--- config.mk ---
export PLATFORM = asap7
export DESIGN_NAME = counter60_down
export DESIGN_NICKNAME = d
export VERILOG_FILES = /design/src/rtl/counter60_down.sv
export SDC_FILE = /design/constraint.sdc
export NUM_CORES = 1
export LEC_CHECK = 0
export BUFFER_PORTS_ARGS = -buffer_cell BUFx2_ASAP7_75t_R
export CAP_MARGIN = 20
export CORE_ASPECT_RATIO = 0.5
export CORE_MARGIN = 1
export CORE_UTILIZATION = 55
export CORNER = WC
export CTS_CLUSTER_DIAMETER = 30
export DETAILED_ROUTE_END_ITERATION = 10
export PLACE_DENSITY = 0.87
export SYNTH_ARGS = -nofsm -noshare
export SYNTH_HDL_FRONTEND = slang
export SYNTH_SLANG_ARGS = --single-unit
--- constraint.sdc ---
# times in ps, capacitances in fF
create_clock -name clk -period 1080 [get_ports clk]
set_clock_uncertainty 5 [all_clocks]
set_input_delay 216 -clock clk [delete_from_list [all_inputs] [get_ports clk]]
set_output_delay 216 -clock clk [all_outputs]
set_load 3 [all_outputs]
--- src/rtl/counter60_down.sv ---
`default_nettype none
// ============================================================================
// Module      : counter60_down
// Description : BCD mod-60 countdown timer. It stops at 00 and raises done, or
//               it reloads and pulses bout for cascading into a minutes stage.
// Revision    : 1.0 - initial release
// ============================================================================
module counter60_down #(
    parameter bit AUTO_RELOAD = 1'b0
) (
    input  logic       clk,
    input  logic       rst,
    input  logic       EN,
    input  logic       load,
    input  logic [7:0] load_val,
    input  logic       start,
    input  logic       stop,
    output logic [7:0] cnt,
    output logic       bout,
    output logic       busy,
    output logic       done,
    output logic       load_err
);

    localparam logic [7:0] c_ZERO        = 8'h00;
    localparam logic [7:0] c_ONE         = 8'h01;
    localparam logic [7:0] c_RELOAD_INIT = 8'h59;

    typedef enum logic [1:0] {
        ST_IDLE  = 2'd0,
        ST_RUN   = 2'd1,
        ST_PAUSE = 2'd2,
        ST_DONE  = 2'd3
    } state_t;

    state_t     r_state;
    state_t     w_state_nxt;
    logic [7:0] r_cnt;
    logic [7:0] w_cnt_nxt;
    logic [7:0] r_reload;
    logic [7:0] w_reload_nxt;
    logic       r_bout;
    logic       w_bout_nxt;
    logic       r_busy;
    logic       r_done;
    logic       r_load_err;
    logic       w_load_err_nxt;
    logic       w_load_ok;
    logic [7:0] w_cnt_dec;

    assign w_load_ok = (load_val[3:0] <= 4'd9) && (load_val[7:4] <= 4'd5);

    // Units underflow wraps to 9 and borrows from the tens digit.
    assign w_cnt_dec = (r_cnt[3:0] != 4'd0) ? {r_cnt[7:4], r_cnt[3:0] - 4'd1}
                                            : {r_cnt[7:4] - 4'd1, 4'd9};

    always_comb begin
        w_state_nxt    = r_state;
        w_cnt_nxt      = r_cnt;
        w_reload_nxt   = r_reload;
        w_bout_nxt     = 1'b0;
        w_load_err_nxt = 1'b0;

        if (load && (r_state != ST_RUN)) begin
            if (w_load_ok) begin
                w_cnt_nxt    = load_val;
                w_reload_nxt = load_val;
                w_state_nxt  = ST_IDLE;
            end else begin
                w_load_err_nxt = 1'b1;
            end
        end else begin
            case (r_state)
                ST_IDLE: begin
                    if (start && ((r_cnt != c_ZERO) || AUTO_RELOAD)) begin
                        w_state_nxt = ST_RUN;
                    end
                end
                ST_RUN: begin
                    // start outranks stop, so start+stop keeps counting
                    if (stop && !start) begin
                        w_state_nxt = ST_PAUSE;
                    end else if (EN) begin
                        if (r_cnt == c_ZERO) begin
                            if (AUTO_RELOAD) begin
                                w_cnt_nxt  = r_reload;
                                w_bout_nxt = 1'b1;
                            end else begin
                                w_state_nxt = ST_DONE;
                            end
                        end else if ((r_cnt == c_ONE) && !AUTO_RELOAD) begin
                            w_cnt_nxt   = c_ZERO;
                            w_bout_nxt  = 1'b1;
                            w_state_nxt = ST_DONE;
                        end else begin
                            w_cnt_nxt = w_cnt_dec;
                        end
                    end
                end
                ST_PAUSE: begin
                    if (start) begin
                        w_state_nxt = ST_RUN;
                    end
                end
                ST_DONE: begin
                    if (start) begin
                        w_cnt_nxt   = r_reload;
                        w_state_nxt = (r_reload == c_ZERO) ? ST_DONE : ST_RUN;
                    end
                end
                default: begin
                    w_state_nxt = ST_IDLE;
                end
            endcase
        end
    end

    always_ff @(posedge clk) begin
        if (rst) begin
            r_state    <= ST_IDLE;
            r_cnt      <= c_ZERO;
            r_reload   <= c_RELOAD_INIT;
            r_bout     <= 1'b0;
            r_busy     <= 1'b0;
            r_done     <= 1'b0;
            r_load_err <= 1'b0;
        end else begin
            r_state    <= w_state_nxt;
            r_cnt      <= w_cnt_nxt;
            r_reload   <= w_reload_nxt;
            r_bout     <= w_bout_nxt;
            r_busy     <= (w_state_nxt == ST_RUN) || (w_state_nxt == ST_PAUSE);
            r_done     <= (w_state_nxt == ST_DONE);
            r_load_err <= w_load_err_nxt;
        end
    end

    assign cnt      = r_cnt;
    assign bout     = r_bout;
    assign busy     = r_busy;
    assign done     = r_done;
    assign load_err = r_load_err;

endmodule
`default_nettype wire
; Yosys cells after proc, flatten, opt, wreduce, memory -nomap -nowiden
; Index checks and enable logic that the tools add are counted.
[totals]
ff_bits = 22
latch_bits = 0
mem_bits_rw = 0
romBits = 0
input_bits = 14
out_inout_bits = 12
word_cells = 68
n_memories = 0
[op_classes]
n_addsub = 2
mul = 0
div = 0
magnitude_cmp = 2
n_eq_ne = 14
shifts = 0
mux = 22
n_bitwise = 3
n_reduce_logical = 17
[ops]
columns = operator, count
row1 = $mux 8, 8
row2 = $mux 2, 10
row3 = $logic_not 8->1, 2
row4 = $pmux 8 s2, 1
row5 = $ne 3x3->1 const B, 4
row6 = $eq 2x2->1 const B, 4
row7 = $eq 8x1->1 const B, 1
row8 = $pmux 2 s4, 1
row9 = $reduce_bool 8->1, 1
row10 = $sub 4x1->4 const B, 2
row11 = $reduce_and 7->1, 1
row12 = $reduce_and 6->1, 1
row13 = $reduce_or 6->1, 1
row14 = $eq 2x1->1 const B, 2
row15 = $le 4x3->1 const B, 1
row16 = $le 4x4->1 const B, 1
row17 = $logic_and 1x1->1, 4
row18 = $ne 4x4->1 const B, 1
row19 = $reduce_bool 4->1, 1
row20 = $not 1->1, 3
row21 = $reduce_bool 3->1, 1
row22 = $logic_not 2->1, 1
row23 = $mux 1, 2
row24 = $ne 2x1->1 const B, 1
row25 = other kinds (5), 5

; Depth between registers and ports, before layout
; Gate-level depths: netlist of run 1.
[logic_depth]
word_depth = 9
mapped_depth = 8
ltp_nobuf = 5

; Worst setup path after synthesis of run 1
; No wires, ideal clock.
[synth_timing]
path_kind = input to register
from = input load_val[3]
to = register r_cnt[0], in the netlist cnt[0]
setup_time_ps = 26.9
arrival_ps = 469.9
required_ps = 1048.1
slack_ps = 578.2
stages = 7
path_buffers = 2
path_cell_list = OA21x2 > NOR2x1 > AO22x1 > BUFx6f > NAND2x1 > OA211x2 > BUFx6f
[synth_between]
elab_chain_cells = 4
[synth_lines]
columns = item, line_no
row1 = from (decl), 15  ; input logic [7:0] load_val,
row2 = $le 4x4->1, 51  ; assign w_load_ok = (load_val[3:0] <= 4'd9) && (load_val[7:4] <= 4'd5);
row3 = $logic_and 1x1->1, 51
row4 = $ne 2x2->1 (no source line), -
row5 = $reduce_and 6->1 (no source line), -
row6 = to (signal assigned), 121  ; r_cnt <= c_ZERO;
row7 = to (signal assigned), 129  ; r_cnt <= w_cnt_nxt;
row8 = to (decl), 38  ; logic [7:0] r_cnt;
; No other way between the ends.
; A chain may end at the register's enable or synchronous reset.

; Worst setup path in the final report of run 1
[layout_timing]
from = register r_cnt[2], in the netlist cnt[2]
to = output cnt[2]
[layout_lines]
columns = item, line_no
row1 = to (decl), 18  ; output logic [7:0] cnt,
; No word-level cell between the ends.

==> results of run 1 <==
-- flip-flops by register name, indices dropped and copies added (netlist names) --
name / cells
load_err: 1
done: 1
r_state: 2
bout: 1
r_reload: 8
busy: 1
cnt: 8
-- routing by layer --
layer  vias up  GRT usage [%]  wire length, um
M7           -              0                0
M6           0              0                0
M3         112           13.9              184
M5           0           2.26               16
M4          19           2.40               50
M2         883           18.3              173
M1         671              -                -
-- power groups by stage --
stage,clock (mW),combinational (mW),sequential (mW)
6_report,0.00870,0.0290,0.0259
5_1_grt,0.00930,0.0302,0.0261
4_1_cts,0.00884,0.0289,0.0259
3_5_place_dp,0,0.0288,0.0267
3_3_place_gp,0,0.0287,0.0266
2_1_floorplan,0,0.0286,0.0249
-- logic make-up (layout without fill, tap and decap cells) --
logic type / after synthesis / in the layout / synth area share, %
buffers and inverters: 38 / 53 / 11.8
flip-flops: 22 / 22 / 28.6
XOR/XNOR: 1 / 1 / 0.715
AND/OR/NAND/NOR: 62 / 62 / 28.0
AO/OA/AOI/OAI: 57 / 57 / 30.9
-- path summary, 6_finish.rpt --
path,startpoint,end,slack [ps],cells after the start
setup / recovery,cnt[2],cnt[2],586,2
hold reg to reg,r_reload[7],r_reload[7],92,2
setup reg to reg,r_state[0],cnt[0],596,5
hold / removal,r_reload[7],r_reload[7],92,2
-- cell type report --
| type | count | area, um^2 |
|---|---|---|
| flip-flops and latches | 22 | 6.42 |
| inverters | 24 | 1.06 |
| well taps | 32 | 0.933 |
| multi-input cells | 120 | 13.4 |
| fillers | 205 | 14.8 |
| clock inverters | 1 | 0.0729 |
| repair buffers | 25 | 1.82 |
| clock buffers | 3 | 0.219 |
-- cell usage after synthesis (3+ instances only) --
| cell | instances |
|---|---|
| NAND2x1 | 17 |
| NOR2x1 | 8 |
| AND2x2 | 3 |
| AO221x1 | 3 |
| OA21x2 | 6 |
| AO21x1 | 15 |
| AND4x2 | 5 |
| OA211x2 | 15 |
| DFFHQNx1 | 22 |
| OR3x1 | 4 |
| BUFx2 | 7 |
| AND3x1 | 7 |
| OR2x2 | 3 |
| INVx1 | 23 |
| AND4x1 | 5 |
| BUFx6f | 5 |
| AOI211x1 | 5 |
-- stage by stage --
| stage | power, mW | util, % | instance area, um^2 | hold slack (ps) |
|---|---|---|---|---|
| 3_3_place_gp | 0.0553 | 61.0 | 23.6 | 90.1 |
| 2_1_floorplan | 0.0535 | - | 22.4 | 86.9 |
| 3_5_place_dp | 0.0554 | 61.0 | 23.6 | 90.4 |
| 6_report | 0.0636 | 61.7 | 23.9 | 91.7 |
| 4_1_cts | 0.0636 | 61.7 | 23.9 | 90.3 |
| 5_1_grt | 0.0657 | 61.7 | 23.9 | 93.0 |
-- worst register-to-register path: cells and delay by family (launching register included) --
kind | cells | stage delay, ps
AOI/OAI and AO/OA | 4 | 263
buffers and inverters | 1 | 67
DFF | 1 | 147
==> results.md, run 1 <==
- Worst path bufs/invs: 2
- FP Rows: 16
- Ys Warns: 1
- Largest net degree at the start of global routing: 16
- Sw frac: 37.7%
- GPL Wtd Cong: 0.530
- First-pass GRT wire length: 699 um
- Mapped Cells: 180
- Worst EP arrival: 273 ps
- Status: completed
- CTS Sinks: 22
- Final cycle utilization of the critical path: 45.8%
- Hold Crit Class: reg2reg
- #FFs+latches synth: 22
- Via/cell ratio: 7.42
- Area Overhead vs Synth: 6.50%
- Lkg Pwr: 272 nW
- Post-Place Setup Slack: 508 ps
- Switching power: 24.0 uW
- Post-Syn Area: 22.4 um^2
- Pwr dens: 2660 nW/um^2
- Max VDD drop: 0.729 mV
- CTS H-tree lvls: 1
- Total track usage: 7.54%
- Unrepaired setup endpoints after global routing: no
- Final setup vio count: 0
- Number of diodes: 0
- Post-route DRC violation count: 0
- Crit Path Class: reg2out
- Final slew viol count: 0
- Syn nets: 194
- Pre-Repair DR Iteration Count: 3
- CTS tree: done
- DIE HEIGHT: 6.52 um
- Worst Path Max Fanout: 8
- Crit-path cells: INVx1 > BUFx2
- IO Port Bufs: 25
- DP Cell Count: 223
- CTS clk-pin slew, worst paths: 59 ps
- Clock power frac: 13.7%
- Drt total wl: 424 um
- Top achievable clock speed: 2020 MHz
- Top post-synthesis cells by area: DFFHQNx1, OA211x2, NAND2x1
- Aggregate global routing overflow: 0
- Total Negative Setup Slacks: 0 ps
- Vias in the first global route: 1,537
- CTS Hold Bufs: 0
- ANT nets after route: 0
- Final worst slack: 586 ps
- Worst setup SP type: flip-flop
- Clk buf depth: 2
- Slew @ Worst Pin: 158 ps
- Final cell count without fillers: 227
- Starting Density: 57.9%
- Routed via count: 1,685
- Internal: 39.4 uW
- WL/cell: 1.87 um
- Crit path time final: 494 ps
- CP top delay family: flip-flops
- Slew margin rel.: 50.6%
- Yosys top cell by area: DFFHQNx1
- Flop pwr share: 40.8%
- Synth unique cells: 37
- Area share of the largest cell type after synthesis: 28.6%
- Max Cap Viol: 0
- Post_cts resized: 0
- Mean cell area of the mapped netlist: 0.125 um^2
- Commonest cells after routing, fill and taps aside: BUFx2, INVx1, DFFHQNx1
- FFs w/ async S/R, synth: 0%
- Clk root buf: BUFx2
- Final Hold Violating Endpoints: 0
- Die Footprint: 71.9 um^2
- Max incr delay on CP: 128 ps
- Post-CTS setup buffers: 0
- Die width: 11.0 um
- Clock latency on the worst-skew pair: 74 ps
- Iter 0 DRT Violations: 64
- Sequential share of the synthesized area: 28.6%
- Worst path slowest cell: DFFHQNx1
- Kind of end point of the critical path: primary output
- I/O pins: 26
- Post-detail-place hpwl: 328 um
- Num CTS Buffers: 3
- Nets: 210
- Commonest non-fill, non-tap cell in the layout: BUFx2
- Required time of the critical path: 859 ps
- Share of post-route cells with drive strength above 1: 35.9%
- Synth Flop Type: DFFHQNx1
- Core area: 38.7 um^2
- Logic gate share of total power: 45.6%
(Power assumes the default switching activity.)
==> run 2: changes to the inputs <==
- clock period: 1080 -> 460 ps (I/O delays scaled with it)
==> results.md, run 2 (same netlist as run 1, synthesis figures left out) <==
- Post-detail-place hpwl: 356 um (+8.5%)
- Top achievable clock speed: 2370 MHz
- Lkg Pwr: 290 nW (+6.5%)
- Crit Path Class: reg2reg
- Final Hold Violating Endpoints: 0 (unchanged)
- Iter 0 DRT Violations: 44 (-31%)
- Post-CTS setup buffers: 0 (unchanged)
- IO Port Bufs: 25 (unchanged)
- Max VDD drop: 1.71 mV (+130%)
- Routed via count: 1,762 (+4.6%)
- Commonest non-fill, non-tap cell in the layout: BUFx2
- Num CTS Buffers: 3 (unchanged)
- Hold Crit Class: in2reg
- Crit-path cells: AND4x1 > AND5x1 > OR3x1 > AND4x1 > AO22x1
- Core area: 38.7 um^2 (unchanged)
- CP most frequent cell: AND4x1
- Total track usage: 7.82% (+0.27 points)
- Worst path slowest cell: DFFHQNx1
- WL/cell: 1.86 um (-0.26%)
- M2 WL: 167 um (-3.5%)
- Final slew viol count: 0 (unchanged)
- Final setup vio count: 0 (unchanged)
- Clock latency on the worst-skew pair: 77 ps (+2 ps)
- Total Negative Setup Slacks: 0 ps (unchanged)
- Vias in the first global route: 1,570 (+2.1%)
- Unrepaired setup endpoints after global routing: no
- Die width: 11.0 um (unchanged)
- Max incr delay on CP: 104 ps (-24 ps)
- FP Rows: 16 (unchanged)
- First-pass GRT wire length: 719 um (+2.9%)
- Kind of end point of the critical path: flip-flop
- ANT nets after route: 0 (unchanged)
- Final worst slack: 37.4 ps (-548 ps)
- Area Overhead vs Synth: 11.0%
- Final cell count without fillers: 241 (+6.2%)
- Slew @ Worst Pin: 169 ps (+11.1 ps)
- CTS tree: done
- Fill cells: 227 (+11%)
- Starting Density: 57.9% (unchanged)
- Status: completed
- Worst EP arrival: 480 ps (+207 ps)
- M3 routed WL: 197 um (+7.1%)
- Required time of the critical path: 518 ps (-341 ps)
- Nets: 224 (+6.7%)
- Via/cell ratio: 7.31 (-1.5%)
- Post-route DRC violation count: 0 (unchanged)
- CTS Sinks: 22 (unchanged)
- Pre-Repair DR Iteration Count: 3 (unchanged)
- Post-Place Setup Slack: 30.5 ps (-477 ps)
- GPL Wtd Cong: 0.557 (+5.0%)
- DP Cell Count: 237 (+6.3%)
- Max Cap Viol: 0 (unchanged)
- Share of post-route cells with drive strength above 1: 40.2% (+4.3 points)
- Post_cts resized: 0 (unchanged)
- I/O pins: 26 (unchanged)
- Worst setup SP type: flip-flop
- Slew margin rel.: 47.1% (-3.5 points)
- CTS Hold Bufs: 0 (unchanged)
- DIE HEIGHT: 6.52 um (unchanged)
- Final cycle utilization of the critical path: 91.9%
- Drt total wl: 449 um (+5.9%)
- Commonest cells after routing, fill and taps aside: BUFx2, INVx1, DFFHQNx1
- Die Footprint: 71.9 um^2 (unchanged)
- Pwr dens: 6160 nW/um^2 (+130%)
- Worst Path Max Fanout: 5 (-3)
- Largest net degree at the start of global routing: 15 (-1)
- DR WL M4: 63 um (+26%)
- Number of diodes: 0 (unchanged)
- Clk buf depth: 2 (unchanged)
- CTS clk-pin slew, worst paths: 69 ps (+11 ps)
- Aggregate global routing overflow: 0 (unchanged)
- Total power: 154 uW (+140%)
- Clk root buf: BUFx2
- Crit path time final: 423 ps
- CTS H-tree lvls: 1 (unchanged)
==> run 2: cell count changes in the layout (fill, tap and decap cells not counted), sizes merged <==
cell and change:
BUF +14
==> run 2: metrics by stage <==
| step | hold WS [ps] | area (um^2) | util, % |
|---|---|---|---|
| 6_report | 60.9 | 24.9 | 64.3 |
| 5_1_grt | 57.5 | 24.9 | 64.3 |
| 4_1_cts | 60.2 | 24.9 | 64.3 |
| 3_5_place_dp | 91.5 | 24.6 | 63.6 |
| 3_3_place_gp | 90.9 | 24.6 | 63.6 |
| 2_1_floorplan | 86.9 | 22.4 | - |
==> run 2: layout make-up <==
class	instances	area [um^2]	area share, %
repair buffers	39	2.84	11.4
clock inverters	1	0.0729	0.293
clock buffers	3	0.219	0.878
multi-input cells	120	13.4	53.7
well taps	32	0.933	3.74
inverters	24	1.06	4.27
flip-flops and latches	22	6.42	25.7
==> run 2: power by group <==
| group | internal (mW) | total (mW) | leakage [nW] | switching, mW |
|---|---|---|---|---|
| Clock | 0.00606 | 0.0207 | 3.89 | 0.0146 |
| Sequential | 0.0527 | 0.0560 | 61.1 | 0.00324 |
| Combinational | 0.0366 | 0.0769 | 225 | 0.0401 |
==> run 2: path summary, 6_finish.rpt <==
check | startpoint | endpoint | slack (ps) | cells past startpoint
min | load_val[1] | r_reload[1] | 61 | 2
min reg2reg | r_reload[7] | r_reload[7] | 92 | 2
max | cnt[7] | cnt[6] | 37 | 5
max reg2reg | cnt[7] | cnt[6] | 37 | 5
==> run 2: critical path: cells and delay by family (launching register included) <==
kind / cells / cell delay, ps
AOI/OAI and AO/OA: 1 / 35
DFF: 1 / 104
and+or+nand+nor: 4 / 265
==> run 2: layer usage <==
metal	global-route usage, %	vias to the layer above	part of all wire [%]
M1	-	699	-
M2	18.7	892	37
M3	14.7	146	44
M4	2.40	25	14
M5	2.38	0	4.5
M6	0	0	0
M7	0	-	0
==> run 3: changes to the inputs <==
- clock period: 460 -> 425 ps (I/O delays scaled with it)
==> results.md, run 3 (same netlist as run 1, synthesis figures left out) <==
- Status: completed
- R2R Path End: cnt[6]
- Multi-input gate area: 13.4 um^2 (unchanged)
- Total track usage: 8.16% (+0.34 points)
- Cell count of the worst reg-to-reg path: 5 (unchanged)
- Worst EP arrival: 459 ps (-22 ps)
- Largest net degree at the start of global routing: 15 (unchanged)
- Required time of the critical path: 478 ps (-40 ps)
- ANT nets after route: 0 (unchanged)
- Num CTS Buffers: 3 (unchanged)
- GPL Wtd Cong: 0.586 (+5.3%)
- Starting Density: 57.9% (unchanged)
- Max Cap Viol: 0 (unchanged)
- Reg2Reg Setup Slack: 19 ps (-18 ps)
- Post-route DRC violation count: 0 (unchanged)
- Sequential Area: 6.43 um^2 (+0.23%)
- Final slew viol count: 0 (unchanged)
- CTS Sinks: 22 (unchanged)
- Max VDD drop: 1.92 mV (+13%)
- Worst setup SP type: flip-flop
- First-pass GRT wire length: 754 um (+4.9%)
- Commonest cells after routing, fill and taps aside: BUFx2, INVx1, DFFHQNx1
- Die width: 11.0 um (unchanged)
- Final setup vio count: 0 (unchanged)
- Pwr dens: 6640 nW/um^2 (+7.8%)
- Top achievable clock speed: 2460 MHz (+4.1%)
- Die Footprint: 71.9 um^2 (unchanged)
- Number of diodes: 0 (unchanged)
- FP Rows: 16 (unchanged)
- Drt total wl: 457 um (+1.8%)
- Post-detail-place hpwl: 359 um (+0.79%)
- Kind of end point of the critical path: flip-flop
- Clk root buf: BUFx2
- Crit path time final: 406 ps (-16.7 ps)
- FF-to-FF Start: cnt[7]
- Aggregate global routing overflow: 0 (unchanged)
- HP Start: load_val[2]
- CTS tree: done
- Final Hold Violating Endpoints: 0 (unchanged)
- DIE HEIGHT: 6.52 um (unchanged)
- Via/cell ratio: 7.22 (-1.2%)
- Fill cells: 213 (-6.2%)
- CTS clk-pin slew, worst paths: 58 ps (-12 ps)
- Post-CTS setup buffers: 0 (unchanged)
- Commonest non-fill, non-tap cell in the layout: BUFx2
- Crit Path Class: reg2reg
- Final instance area: 24.9 um^2 (+0.12%)
- IO Port Bufs: 25 (unchanged)
- Core area: 38.7 um^2 (unchanged)
- Total Negative Setup Slacks: 0 ps (unchanged)
- Worst Path Max Fanout: 5 (unchanged)
- Hold endpoint: r_reload[2]
- Hold path depth: 2 (unchanged)
- Lkg Pwr: 291 nW (about the same)
- Routed via count: 1,740 (-1.2%)
- I/O pins: 26 (unchanged)
- Area Overhead vs Synth: 11.2%
- WL/cell: 1.90 um (+1.8%)
- Pre-Repair DR Iteration Count: 4 (+1)
- Clock latency on the worst-skew pair: 72 ps (-5 ps)
- Final cycle utilization of the critical path: 95.5% (+3.6 points)
- CTS H-tree lvls: 1 (unchanged)
- Nets: 225 (+0.45%)
- Clk buf depth: 2 (unchanged)
- Vias in the first global route: 1,632 (+3.9%)
- Share of post-route cells with drive strength above 1: 40.7% (+0.48 points)
- Hold Crit Class: in2reg
- Slew margin rel.: 61.7% (+15 points)
- Unrepaired setup endpoints after global routing: no
- Placed inst area: 24.7 um^2 (+0.36%)
- Slew @ Worst Pin: 122 ps (-46.9 ps)
- Iter 0 DRT Violations: 33 (-25%)
run 3: cell types whose count changed in the layout (fill, tap and decap cells not counted), sizes merged:
cell,previous run,this run
BUF,42,43
INV,25,24
run 3: worst max path at each step:
stage                            from           to  slack (ps)  cells after the start
after floorplan                cnt[4]       cnt[7]           5                      6
after global placement    load_val[7]       cnt[6]          22                      7
after detailed placement   r_state[1]  r_reload[0]          14                      5
after CTS                  r_state[1]  r_reload[0]           3                      5
after global routing       r_state[1]  r_reload[0]          11                      5
final                          cnt[7]       cnt[6]          19                      5
run 3: layer usage:
layer  global-route usage, %  part of all wire (%)  vias up  wire [um]
M1                         -                     -      700          -
M2                      20.5                    41      893        187
M3                      14.7                    43      123        198
M4                      2.57                    12       24         55
M5                      2.08                   3.3        0         15
M6                         0                     0        0          0
M7                         0                     0        -          0
run 3: stage by stage:
step                      total power [mW]  instances  setup WS [ps]  utilization (%)  hold slack (ps)
after detailed placement             0.147        238           14.5             63.8             93.0
after CTS                            0.165        241           3.03             64.4             55.3
after floorplan                      0.135        180           4.91                -             86.9
after global routing                 0.171        241           10.6             64.4             50.8
after global placement               0.146        238           21.8             63.8             92.4
final                                0.166        241           19.1             64.4             55.9
run 3: critical path, stage by stage, from the launching register on:
cell and delay [ps]:
DFFHQNx1 103, AND4x1 61, AND5x1 69, OR3x1 61, AND4x1 55, AO22x1 36
run 3: final cells by class:
cell class              count  area share [%]
well taps                  32            3.74
clock buffers               3           0.877
repair buffers             40            11.7
multi-input cells         120            53.6
inverters                  24            4.27
flip-flops and latches     22            25.8
run 3: timing repair:
action                     4_1_cts  5_1_grt
resized for setup                0        1
hold buffers                     0        0
setup endpoints to repair        0        1
run 3: power breakdown:
part	internal (mW)	switching, mW
registers	0.0570	0.00404
clock network	0.00574	0.0142
logic	0.0413	0.0431
total	0.104	0.0613
